===== src/rtl/pipeline_pkg.sv =====
// Shared pipeline types and widths: register/operand sizes, ALU op codes, control bundle, ID/EX FSM states.
// No logic; imported by the ID/EX stage and its hazard detector.
package pipeline_pkg;

    localparam int DATA_W   = 8;
    localparam int REG_W    = 5;
    localparam int ZERO_REG = 31;
    localparam int CNT_W    = 16;

    typedef enum logic [3:0] {
        ALU_ADD = 4'd0,
        ALU_SUB = 4'd1,
        ALU_AND = 4'd2,
        ALU_OR  = 4'd3,
        ALU_XOR = 4'd4,
        ALU_SLT = 4'd5,
        ALU_SLL = 4'd6,
        ALU_SRL = 4'd7
    } alu_op_e;

    typedef struct packed {
        logic alu_src;
        logic reg_write;
        logic mem_read;
        logic mem_write;
    } ctrl_t;

    typedef enum logic {
        RUN    = 1'b0,
        FREEZE = 1'b1
    } state_e;

    // Control bits of a non-instruction must never cause side effects downstream.
    function automatic ctrl_t gate_ctrl(input ctrl_t c, input logic vld);
        return vld ? c : '0;
    endfunction

endpackage


===== src/rtl/load_use_detect.sv =====
// Load-use hazard detector: purely combinational, zero latency.
// No backpressure of its own; the caller turns luh_o into a stall/bubble.
module load_use_detect #(
    parameter int REG_W    = pipeline_pkg::REG_W,
    parameter int ZERO_REG = pipeline_pkg::ZERO_REG
) (
    input  logic             ex_valid_i,
    input  logic             ex_mem_read_i,
    input  logic [REG_W-1:0] ex_rd_i,
    input  logic             id_valid_i,
    input  logic [REG_W-1:0] id_rs_i,
    input  logic [REG_W-1:0] id_rt_i,
    input  logic             id_uses_rs_i,
    input  logic             id_uses_rt_i,
    output logic             luh_o
);

    localparam logic [REG_W-1:0] ZERO_IDX = REG_W'(ZERO_REG);

    logic rs_hit;
    logic rt_hit;

    assign rs_hit = id_uses_rs_i && (id_rs_i == ex_rd_i);
    assign rt_hit = id_uses_rt_i && (id_rt_i == ex_rd_i);
    assign luh_o  = ex_valid_i && ex_mem_read_i && (ex_rd_i != ZERO_IDX)
                 && id_valid_i && (rs_hit || rt_hit);

endmodule


===== src/rtl/id_ex_stage.sv =====
// ID/EX pipeline register with load-use bubble insertion, branch flush and memory-wait freeze.
// Latency 1 cycle; mem_busy holds everything, a load-use hazard inserts one bubble and raises stall.
module id_ex_stage #(
    parameter int DATA_W   = pipeline_pkg::DATA_W,
    parameter int REG_W    = pipeline_pkg::REG_W,
    parameter int ZERO_REG = pipeline_pkg::ZERO_REG,
    parameter int CNT_W    = pipeline_pkg::CNT_W
) (
    input  logic              clk,
    input  logic              rst,
    input  logic              id_valid,
    input  logic [REG_W-1:0]  id_rs,
    input  logic [REG_W-1:0]  id_rt,
    input  logic [REG_W-1:0]  id_rd,
    input  logic [DATA_W-1:0] id_rs_data,
    input  logic [DATA_W-1:0] id_rt_data,
    input  logic [DATA_W-1:0] id_imm,
    input  logic [3:0]        id_alu_op,
    input  logic              id_alu_src,
    input  logic              id_reg_write,
    input  logic              id_mem_read,
    input  logic              id_mem_write,
    input  logic              id_uses_rs,
    input  logic              id_uses_rt,
    input  logic              ex_flush,
    input  logic              mem_busy,
    output logic              stall,
    output logic              ex_valid,
    output logic [REG_W-1:0]  ex_rs,
    output logic [REG_W-1:0]  ex_rt,
    output logic [REG_W-1:0]  ex_rd,
    output logic [DATA_W-1:0] ex_rs_data,
    output logic [DATA_W-1:0] ex_rt_data,
    output logic [DATA_W-1:0] ex_imm,
    output logic [3:0]        ex_alu_op,
    output logic              ex_alu_src,
    output logic              ex_reg_write,
    output logic              ex_mem_read,
    output logic              ex_mem_write,
    output logic [CNT_W-1:0]  stall_count,
    output logic              frozen
);

    import pipeline_pkg::*;

    state_e              state_q, state_d;
    logic                valid_q, valid_d;
    logic [REG_W-1:0]    rs_q, rs_d, rt_q, rt_d, rd_q, rd_d;
    logic [DATA_W-1:0]   rs_data_q, rs_data_d, rt_data_q, rt_data_d, imm_q, imm_d;
    logic [3:0]          alu_op_q, alu_op_d;
    ctrl_t               ctrl_q, ctrl_d, id_ctrl;
    logic [CNT_W-1:0]    cnt_q, cnt_d;
    logic                luh;

    load_use_detect #(
        .REG_W    (REG_W),
        .ZERO_REG (ZERO_REG)
    ) u_luh (
        .ex_valid_i    (valid_q),
        .ex_mem_read_i (ctrl_q.mem_read),
        .ex_rd_i       (rd_q),
        .id_valid_i    (id_valid),
        .id_rs_i       (id_rs),
        .id_rt_i       (id_rt),
        .id_uses_rs_i  (id_uses_rs),
        .id_uses_rt_i  (id_uses_rt),
        .luh_o         (luh)
    );

    // Not gated by ex_flush: the upstream redirect already overrides the hold.
    assign stall = luh || mem_busy;

    always_comb begin
        state_d = state_q;
        unique case (state_q)
            RUN:    if (mem_busy)  state_d = FREEZE;
            FREEZE: if (!mem_busy) state_d = RUN;
            default: state_d = RUN;
        endcase
    end

    assign id_ctrl = '{alu_src: id_alu_src, reg_write: id_reg_write,
                       mem_read: id_mem_read, mem_write: id_mem_write};

    // Action keys off the live mem_busy input, so the freeze takes effect on its first cycle.
    always_comb begin
        valid_d   = valid_q;
        rs_d      = rs_q;
        rt_d      = rt_q;
        rd_d      = rd_q;
        rs_data_d = rs_data_q;
        rt_data_d = rt_data_q;
        imm_d     = imm_q;
        alu_op_d  = alu_op_q;
        ctrl_d    = ctrl_q;
        cnt_d     = cnt_q;
        if (!mem_busy) begin
            if (ex_flush || luh) begin
                valid_d   = 1'b0;
                rs_d      = '0;
                rt_d      = '0;
                rd_d      = '0;
                rs_data_d = '0;
                rt_data_d = '0;
                imm_d     = '0;
                alu_op_d  = '0;
                ctrl_d    = '0;
                if (!ex_flush && (cnt_q != '1)) begin
                    cnt_d = cnt_q + CNT_W'(1);
                end
            end else begin
                valid_d   = id_valid;
                rs_d      = id_rs;
                rt_d      = id_rt;
                rd_d      = id_rd;
                rs_data_d = id_rs_data;
                rt_data_d = id_rt_data;
                imm_d     = id_imm;
                alu_op_d  = id_alu_op;
                ctrl_d    = gate_ctrl(id_ctrl, id_valid);
            end
        end
    end

    always_ff @(posedge clk) begin
        if (rst) begin
            state_q   <= RUN;
            valid_q   <= 1'b0;
            rs_q      <= '0;
            rt_q      <= '0;
            rd_q      <= '0;
            rs_data_q <= '0;
            rt_data_q <= '0;
            imm_q     <= '0;
            alu_op_q  <= '0;
            ctrl_q    <= '0;
            cnt_q     <= '0;
        end else begin
            state_q   <= state_d;
            valid_q   <= valid_d;
            rs_q      <= rs_d;
            rt_q      <= rt_d;
            rd_q      <= rd_d;
            rs_data_q <= rs_data_d;
            rt_data_q <= rt_data_d;
            imm_q     <= imm_d;
            alu_op_q  <= alu_op_d;
            ctrl_q    <= ctrl_d;
            cnt_q     <= cnt_d;
        end
    end

    assign ex_valid     = valid_q;
    assign ex_rs        = rs_q;
    assign ex_rt        = rt_q;
    assign ex_rd        = rd_q;
    assign ex_rs_data   = rs_data_q;
    assign ex_rt_data   = rt_data_q;
    assign ex_imm       = imm_q;
    assign ex_alu_op    = alu_op_q;
    assign ex_alu_src   = ctrl_q.alu_src;
    assign ex_reg_write = ctrl_q.reg_write;
    assign ex_mem_read  = ctrl_q.mem_read;
    assign ex_mem_write = ctrl_q.mem_write;
    assign stall_count  = cnt_q;
    assign frozen       = (state_q == FREEZE);

endmodule


===== config.mk =====
export PLATFORM = ihp-sg13g2
export DESIGN_NAME = id_ex_stage
export DESIGN_NICKNAME = d
export VERILOG_FILES = /design/src/rtl/pipeline_pkg.sv /design/src/rtl/load_use_detect.sv /design/src/rtl/id_ex_stage.sv
export SDC_FILE = /design/constraint.sdc
export NUM_CORES = 1
export LEC_CHECK = 0
export BUFFER_PORTS_ARGS = -buffer_cell sg13g2_buf_2
export CORE_AREA = 18 18 120 123
export DETAILED_ROUTE_END_ITERATION = 6
export DIE_AREA = 0 0 138 141
export PLACE_DENSITY = 0.87
export REMOVE_ABC_BUFFERS = 1
export SETUP_SLACK_MARGIN = 0.2
export SKIP_CTS_REPAIR_TIMING = 1
export SLEW_MARGIN = 20
export SYNTH_ARGS = -nofsm -noshare
export SYNTH_HDL_FRONTEND = slang
export SYNTH_SLANG_ARGS = --single-unit

===== constraint.sdc =====
create_clock -name clk -period 3.62 [get_ports clk]
set_input_delay 0.724 -clock clk [delete_from_list [all_inputs] [get_ports clk]]
set_output_delay 0.724 -clock clk [all_outputs]
set_load 0.005 [all_outputs]

# After elaboration in Yosys (flattened, before gate mapping)
# Cells that the tools add are included.
[word_totals] ff_bits=65 inputBits=54 output_inout_bits=66 wordCells=43
[classes] addsub=1 n_eq_ne=4 n_mux=11 bitwise=1 reduce_logical=12
[ops] operator="two-way mux 8 bit" n=3
[ops] operator="adder 16 x 1 -> 16 bit, second input constant" n=1
[ops] operator="!= test 16 bit, second input constant" n=1
[ops] operator="two-way mux 5 bit" n=3
[ops] operator="two-way mux 4 bit" n=3
[ops] operator="== test 5 bit" n=2
[ops] operator="logical AND 1 bit" n=7
[ops] operator="!= test 5 bit, second input constant" n=1
[ops] operator="logical OR 1 bit" n=3
[ops] operator="AND reduction 3 bit" n=1
[ops] operator="two-way mux 1 bit" n=2
[ops] operator="logical NOT 1 bit" n=1
[ops] operator="NOT 1 bit" n=1

# Depth between registers and ports, before layout
# Gate-level depths: netlist (run 1).
[logic_depth] depth_word=6 mapped_depth=7 ltp_nobuf=5

# Modules after synthesis
# Synthesis (run 1) repeated with hierarchy kept, for this count alone.
[unflattened] hier_cells=279 area_unflattened_um2=5176.5
[modules_own_cells] module="id_ex_stage" instances=1 cells_each=262 area_each_um2=4951.5 seq_area_each_um2=3184.3
[modules_own_cells] module="load_use_detect" instances=1 cells_each=17 area_each_um2=225.0 seq_area_each_um2=0.0

# Worst setup path after synthesis (run 1)
# OpenSTA, ideal clock, no wires.
[synth_path] path_kind="input-to-output" start="in id_rs[2]" end="out stall" arrival_ns=1.328 required_ns=2.896 setup_slack_ns=1.568 stages=5 path_buffers=1 path_cell_list="xor2_1 -> nor4_1 -> a22oi_1 -> buf_2 -> o21ai_1"
[synth_via] elab_chain_len=5
[synth_lines] element="start: declaration" line_no="id_ex_stage.sv:12" text="input logic [REG_W-1:0] id_rs,"
[synth_lines] element="== test 5 bit" line_no="load_use_detect.sv:23" text="assign rs_hit = id_uses_rs_i && (id_rs_i == ex_rd_i);"
[synth_lines] element="logical AND 1 bit" line_no="load_use_detect.sv:23"
[synth_lines] element="logical OR 1 bit" line_no="load_use_detect.sv:26" text="&& id_valid_i && (rs_hit || rt_hit);"
[synth_lines] element="logical AND 1 bit" line_no="load_use_detect.sv:26"
[synth_lines] element="logical OR 1 bit" line_no="id_ex_stage.sv:71" text="assign stall = luh || mem_busy;"
[synth_lines] element="end: declaration" line_no="id_ex_stage.sv:27" text="output logic stall,"
# Every way passes these cells.

# Worst setup path in the final report (run 1)
# Ends and elaborated chain as after synthesis.

==> flow_metrics.py, run 1 <==
metrics = {
    "routing": {
        "metal4_length_um": 739,
        "drc": 0,
        "num_vias": 2841,
        "drt_first_pass_iters": 4,
        "wirelength_metal2_um": 7209,
        "ant_nets": 0,
        "vias_per_cell": 5.091,
        "drt_iter0_drc": 264,
        "wl_per_cell_um": 22.29,
        "wl_metal3_um": 4489,
        "detail_route.wirelength_um": 12440,
        "maxUsedRoutingLayer": "Metal4",
    },
    "clock_tree": {
        "numCtsBuffers": 17,
        "root_buffer": "buf_4",
        "cts.sinks": 65,
        "cts_tree": "built",
        "clkTransAtPathRegs_ps": 30,
        "clk_latency_ps": 330,
        "htreeDepth": 4,
        "clock_path_buffers": 2,
    },
    "finish": {
        "syn_to_final_growth_pct": 35.88,
        "mostFrequentLayoutCell": "buf_2",
        "layout_common_cells": "buf_2, inv_1, dfrbpq_1, tiehi, nand2_1",
        "drive_above_1_share_pct": 24.73,
        "fin_cells": 558,
        "fillers": 485,
        "final_nets": 599,
        "antenna_cells": 0,
    },
    "grt": {
        "antenna_found_initial": 0,
        "grt_start_max_net_pins": 17,
        "grt_pass1_vias": 2728,
        "grt_pass1_wl_um": 18830,
        "track_usage_pct": 8.894,
        "globalRouteOverflowTotal": 0,
    },
    "logic_synthesis": {
        "syn-instance-count": 337,
        "ys_seq_area_share_pct": 56.89,
        "ys_ff_latch": 65,
        "ys_warn_count": 1,
        "synth_area_mm2": 0.005597,
        "synthDistinctLibCells": 28,
        "synth_area_per_cell_um2": 16.61,
    },
    "floorplan": {
        "initial_core_util_pct": 53.90,
        "taps": 0,
        "die_height_um": 141,
        "num_rows": 27,
        "core_mm2": 0.01039,
        "die_width_um": 138,
        "ios": 120,
        "die_area_mm2": 0.01946,
    },
    "placed_design": {
        "dp_hpwl_um": 10300,
        "gp_congestion": 0.5398,
        "dp_cells": 526,
        "io_buffers": 119,
    },
    "outcome": {
        "violations": "max-fanout violations",
        "status": "finished, violations left",
    },
    "power_and_ir_drop": {
        "internal_power_mw": 1.378,
        "peakVddDrop_uv": 2389,
        "p_leak_nw": 220.7,
        "p_sw_share_pct": 16.26,
        "power_frac_seq_pct": 61.0,
        "p_switching_mw": 0.2676,
        "combinationalPowerShare_pct": 5.1,
        "powerDensity_mw_per_mm2": 216.4,
        "clockPowerShare_pct": 33.9,
    },
    "sta": {
        "tightest_slew_ps": 355.0,
        "drv_slew": 0,
        "slew_headroom_pct": 85.84,
        "skew_ps": 3.473,
        "fmax_ghz": 0.4358,
        "post-route-period-util_pct": 63.39,
        "finalSetupTns_ps": 0,
        "fin_crit_ps": 2295,
        "hold_violations": 0,
        "finalSetupViolCount": 0,
        "grt_setup_unrepaired": "no",
        "drv_fanout": 1,
    },
    "setup_path": {
        "cp_max_fo": 7,
        "cp.required_ps": 2900,
        "worstSetupPathType": "in2out",
        "start_kind": "primary input",
        "critPathArrivalTime_ps": 1570,
        "worst_setup_path_end_kind": "output pin",
    },
    "min_path": {
        "hp-class": "reg2reg",
    },
    "flow_run": {
        "cap_violations": 0,
    },
}
final timing paths:
path | from | endpoint | slack, ps | cells past startpoint
max reg2reg | ex_rd[0] | ex_rt_data[1] | 1810 | 8
min reg2reg | ex_rt[3] | ex_rt[3] | 280 | 2
min | ex_rt[3] | ex_rt[3] | 280 | 2
max | id_rs[2] | stall | 1330 | 6
area by class of cell:
class	instances	area [µm²]	area share, %
Clock buffer	17	391.9	5.153
Sequential cell	65	3184	41.87
Tie cell	65	471.7	6.202
Multi-Input combinational cell	204	1960	25.76
Clock inverter	15	81.65	1.073
Inverter	51	277.6	3.650
Timing Repair Buffer	141	1239	16.29
through the flow:
step | utilization, % | worst slack (ps) | cell area [µm²] | total power, mW | hold slack, ps
final | 73.24 | 1325 | 7606 | 1.646 | 280.9
after global routing | 73.24 | 1235 | 7606 | 1.694 | 299.2
after CTS | 73.24 | 1303 | 7606 | 1.651 | 285.5
after detailed placement | 68.68 | 1269 | 7132 | 1.096 | 275.9
after global placement | 68.68 | 1332 | 7132 | 1.092 | 270.8
after floorplan | - | 590.2 | 5893 | 1.045 | 269.6
flip-flops by register name (all words and copies together) (netlist names), 4 cells and up:
signal,flops
ex_rs,5
stall_count,16
ex_rt,5
ex_rd,5
ex_rt_data,8
ex_rs_data,8
ex_imm,8
ex_alu_op,4
power by group through the flow:
stage | logic [mW] | clock network, mW | registers (mW)
floorplan | 0.0328 | 0 | 1.01
global placement | 0.0800 | 0 | 1.01
detailed placement | 0.0833 | 0 | 1.01
CTS | 0.0837 | 0.564 | 1.00
global route | 0.0949 | 0.595 | 1.00
finish | 0.0846 | 0.558 | 1.00
worst max-delay path: stages:
cell and delay (ps):
buf_2 60, xor2_1 100, nor4_1 180, a22oi_1 220, o21ai_1 160, buf_2 110
logic make-up after synthesis:
logic type,Yosys count,share of synthesized area [%]
compound gates,62,10.24
xor+xnor,10,2.593
buf+inv,67,7.974
flops,65,56.89
mux,11,3.566
other cells,1,0.1297
simple gates,121,18.61
synthesized netlist by cell type, drive strengths merged:
cell,number,area [µm²]
a21o,1,12.70
buf,16,168.7
nor3,8,72.58
or4,2,29.03
o21ai,54,489.9
nor2b,7,63.50
inv,51,277.6
a221oi,1,14.52
xnor2,2,29.03
or3,4,50.80
dfrbpq,65,3184
a22oi,1,10.85
nand4,8,87.09
and2,2,18.14
nand2,56,410.1
tiehi,1,7.258
mux2,11,199.6
and4,2,29.03
xor2,8,116.1
a21oi,5,45.36
nor4,8,97.98
nand3,5,45.36
nor2,19,137.9
layer usage:
metal	GRT usage, %	up-vias
Metal1	-	1513
Metal2	27.09	1227
Metal3	10.85	101
Metal4	0	0
Metal5	0	-
(Power assumes the default switching activity.)
==> run 2, diff against run 1 <==
ABC_AREA = 1   (was unset)
CORE_AREA = 18 18 129 132   (was 18 18 120 123)
DIE_AREA = 0 0 147 150   (was 0 0 138 141)
PLACE_DENSITY = 0.77   (was 0.87)
clock period = 2 ns   (was 3.62 ns; I/O delays follow)
==> flow_metrics.py, run 2 <==
metrics = {
    "outcome": {
        "status": "finished, violations left",
        "violations": "max-fanout violations",
    },
    "logic_synthesis": {
        "synth_commonest_cells": "dfrbpq_1, nor2_1, a22oi_1",
        "synthDistinctLibCells": 24,
        "ys_ff_latch": 65,
        "synth_area_mm2": 0.005498,
        "ys_seq_area_share_pct": 57.94,
        "syn-instance-count": 324,
        "synth_top_area_share_pct": 57.94,
        "ys_warn_count": 1,
        "synth_area_per_cell_um2": 16.97,
        "synth_top_area_cell": "dfrbpq_1",
        "synth.area.top_cells": "dfrbpq_1, a22oi_1, nor2_1, nand2_1, nand3_1",
        "synth_most_common_cell": "dfrbpq_1",
        "synthFlopType": "dfrbpq_1",
    },
    "placed_design": {
        "io_buffers": 119,
        "dp_hpwl_um": 10140,
        "dp_cells": 516,
        "gp_congestion": 0.5577,
    },
    "sta": {
        "drv_slew": 0,
        "hold_violations": 0,
        "skew_ps": 2.859,
        "slew_headroom_pct": 89.44,
        "drv_fanout": 1,
        "grt_setup_unrepaired": "no",
        "fin_crit_ps": 1626,
        "finalSetupViolCount": 0,
        "tightest_slew_ps": 264.8,
        "fmax_ghz": 0.6150,
        "post-route-period-util_pct": 81.30,
        "finalSetupTns_ps": 0,
        "whs_ps": 243.0,
    },
    "setup_path": {
        "start_kind": "register",
        "critPathMaxStageDelay_ps": 260,
        "worstSetupPathType": "reg2reg",
        "critPathArrivalTime_ps": 1820,
        "path_cells": "nand3_1, nor3_2, nand4_1, nor3_2, nand4_1, buf_1, nand2_2, nand2_1, a21oi_1",
        "slowest_stage": "dfrbpq_1",
        "cp_max_fo": 8,
        "worst_setup_path_end_kind": "register",
        "cp.required_ps": 2200,
        "crit_family": "simple AND/OR/NAND/NOR gates",
        "critPathBufInv": 1,
    },
    "clock_tree": {
        "clkTransAtPathRegs_ps": 30,
        "clk_latency_ps": 330,
        "cts.sinks": 65,
        "numCtsBuffers": 17,
        "cts_tree": "built",
        "root_buffer": "buf_4",
        "htreeDepth": 4,
        "clock_path_buffers": 2,
    },
    "floorplan": {
        "die_width_um": 147,
        "num_rows": 29,
        "initial_core_util_pct": 45.43,
        "die_height_um": 150,
        "ios": 120,
        "taps": 0,
        "core_mm2": 0.01210,
        "die_area_mm2": 0.02205,
    },
    "routing": {
        "detail_route.wirelength_um": 12520,
        "maxUsedRoutingLayer": "Metal4",
        "drt_iter0_drc": 140,
        "vias_per_cell": 5.128,
        "metal4_length_um": 261,
        "wl_per_cell_um": 22.84,
        "drc": 0,
        "num_vias": 2810,
        "wirelength_metal2_um": 6744,
        "wl_metal3_um": 5509,
        "drt_first_pass_iters": 5,
        "ant_nets": 0,
    },
    "min_path": {
        "hp-class": "in2reg",
    },
    "finish": {
        "fillers": 665,
        "layout_common_cells": "buf_2, dfrbpq_1, tiehi, nor2_1, a22oi_1",
        "syn_to_final_growth_pct": 37.36,
        "mostFrequentLayoutCell": "buf_2",
        "multi_input_area_mm2": 0.001978,
        "largest_register_ffs": 16,
        "antenna_cells": 0,
        "final_nets": 589,
        "seq_area_mm2": 0.003184,
        "fin_cells": 548,
        "drive_above_1_share_pct": 27.55,
    },
    "power_and_ir_drop": {
        "p_leak_nw": 317.7,
        "p_sw_share_pct": 15.91,
        "powerDensity_mw_per_mm2": 392.8,
        "clockPowerShare_pct": 33.6,
        "internal_power_mw": 2.494,
        "peakVddDrop_uv": 3958,
        "p_switching_mw": 0.4720,
        "power_frac_seq_pct": 61.2,
        "combinationalPowerShare_pct": 5.3,
        "power_mw": 2.967,
    },
    "grt": {
        "track_usage_pct": 8.057,
        "grt_start_max_net_pins": 17,
        "antenna_found_initial": 0,
        "globalRouteOverflowTotal": 0,
        "grt_pass1_vias": 2955,
        "grt_pass1_wl_um": 19580,
    },
    "flow_run": {
        "cap_violations": 0,
    },
}
[run 2: changes by cell type in the layout (fill, tap and decap cells not counted), moves of 11 or more]
cell,before,now
nand3_1,5,21
mux2_1,11,0
nor2_1,19,57
o21ai_1,54,6
nand2_1,55,27
inv_1,66,41
a22oi_1,1,43
[run 2: final timing paths]
path	slack, ps	endpoint	depth (start not counted)	startpoint
hold / removal	240	ex_alu_src	3	id_alu_src
hold reg to reg	290	ex_alu_src	2	ex_alu_src
setup / recovery	370	stall_count[2]	9	stall_count[0]
setup reg to reg	370	stall_count[2]	9	stall_count[0]
[run 2: cell type report]
cell class              count  share of cell area (%)
clock buffers              17                   5.190
inverters                  29                   2.210
multi-input cells         211                   26.19
flip-flops and latches     65                   42.17
repair buffers            146                   16.91
clock inverters            15                   1.081
tie cells                  65                   6.247
[run 2: through the flow]
step                      setup WS (ps)  area [µm²]  util, %
final                             374.0        7552    62.40
after CTS                         371.6        7552    62.40
after detailed placement          322.8        7078    58.49
after floorplan                   309.8        5801        -
after global routing              253.8        7552    62.40
after global placement            446.8        7063    58.37
[run 2: power by group through the flow]
stage	clock network, mW	registers, mW	logic (mW)
after CTS	1.03	1.81	0.155
final	0.996	1.81	0.156
after detailed placement	0	1.83	0.154
after floorplan	0	1.83	0.0523
after global placement	0	1.83	0.151
after global routing	1.09	1.82	0.175
[run 2: worst register-to-register path, stage delays in order, from the launching register on]
cell and delay (ps):
dfrbpq_1 260, nand3_1 170, nor3_2 160, nand4_1 150
nor3_2 150, nand4_1 220, buf_1 150, nand2_2 100
nand2_1 70, a21oi_1 80
[run 2: cells by family after synthesis]
group,synth area share [%]
other cells,0.1321
flops,57.94
buf+inv,5.975
xor+xnor,3.433
compound gates,12.32
simple gates,20.20
[run 2: layer usage]
layer	vias up	track usage, %
Metal3	43	12.25
Metal5	-	0
Metal1	1528	-
Metal2	1239	20.92
Metal4	0	0.2365
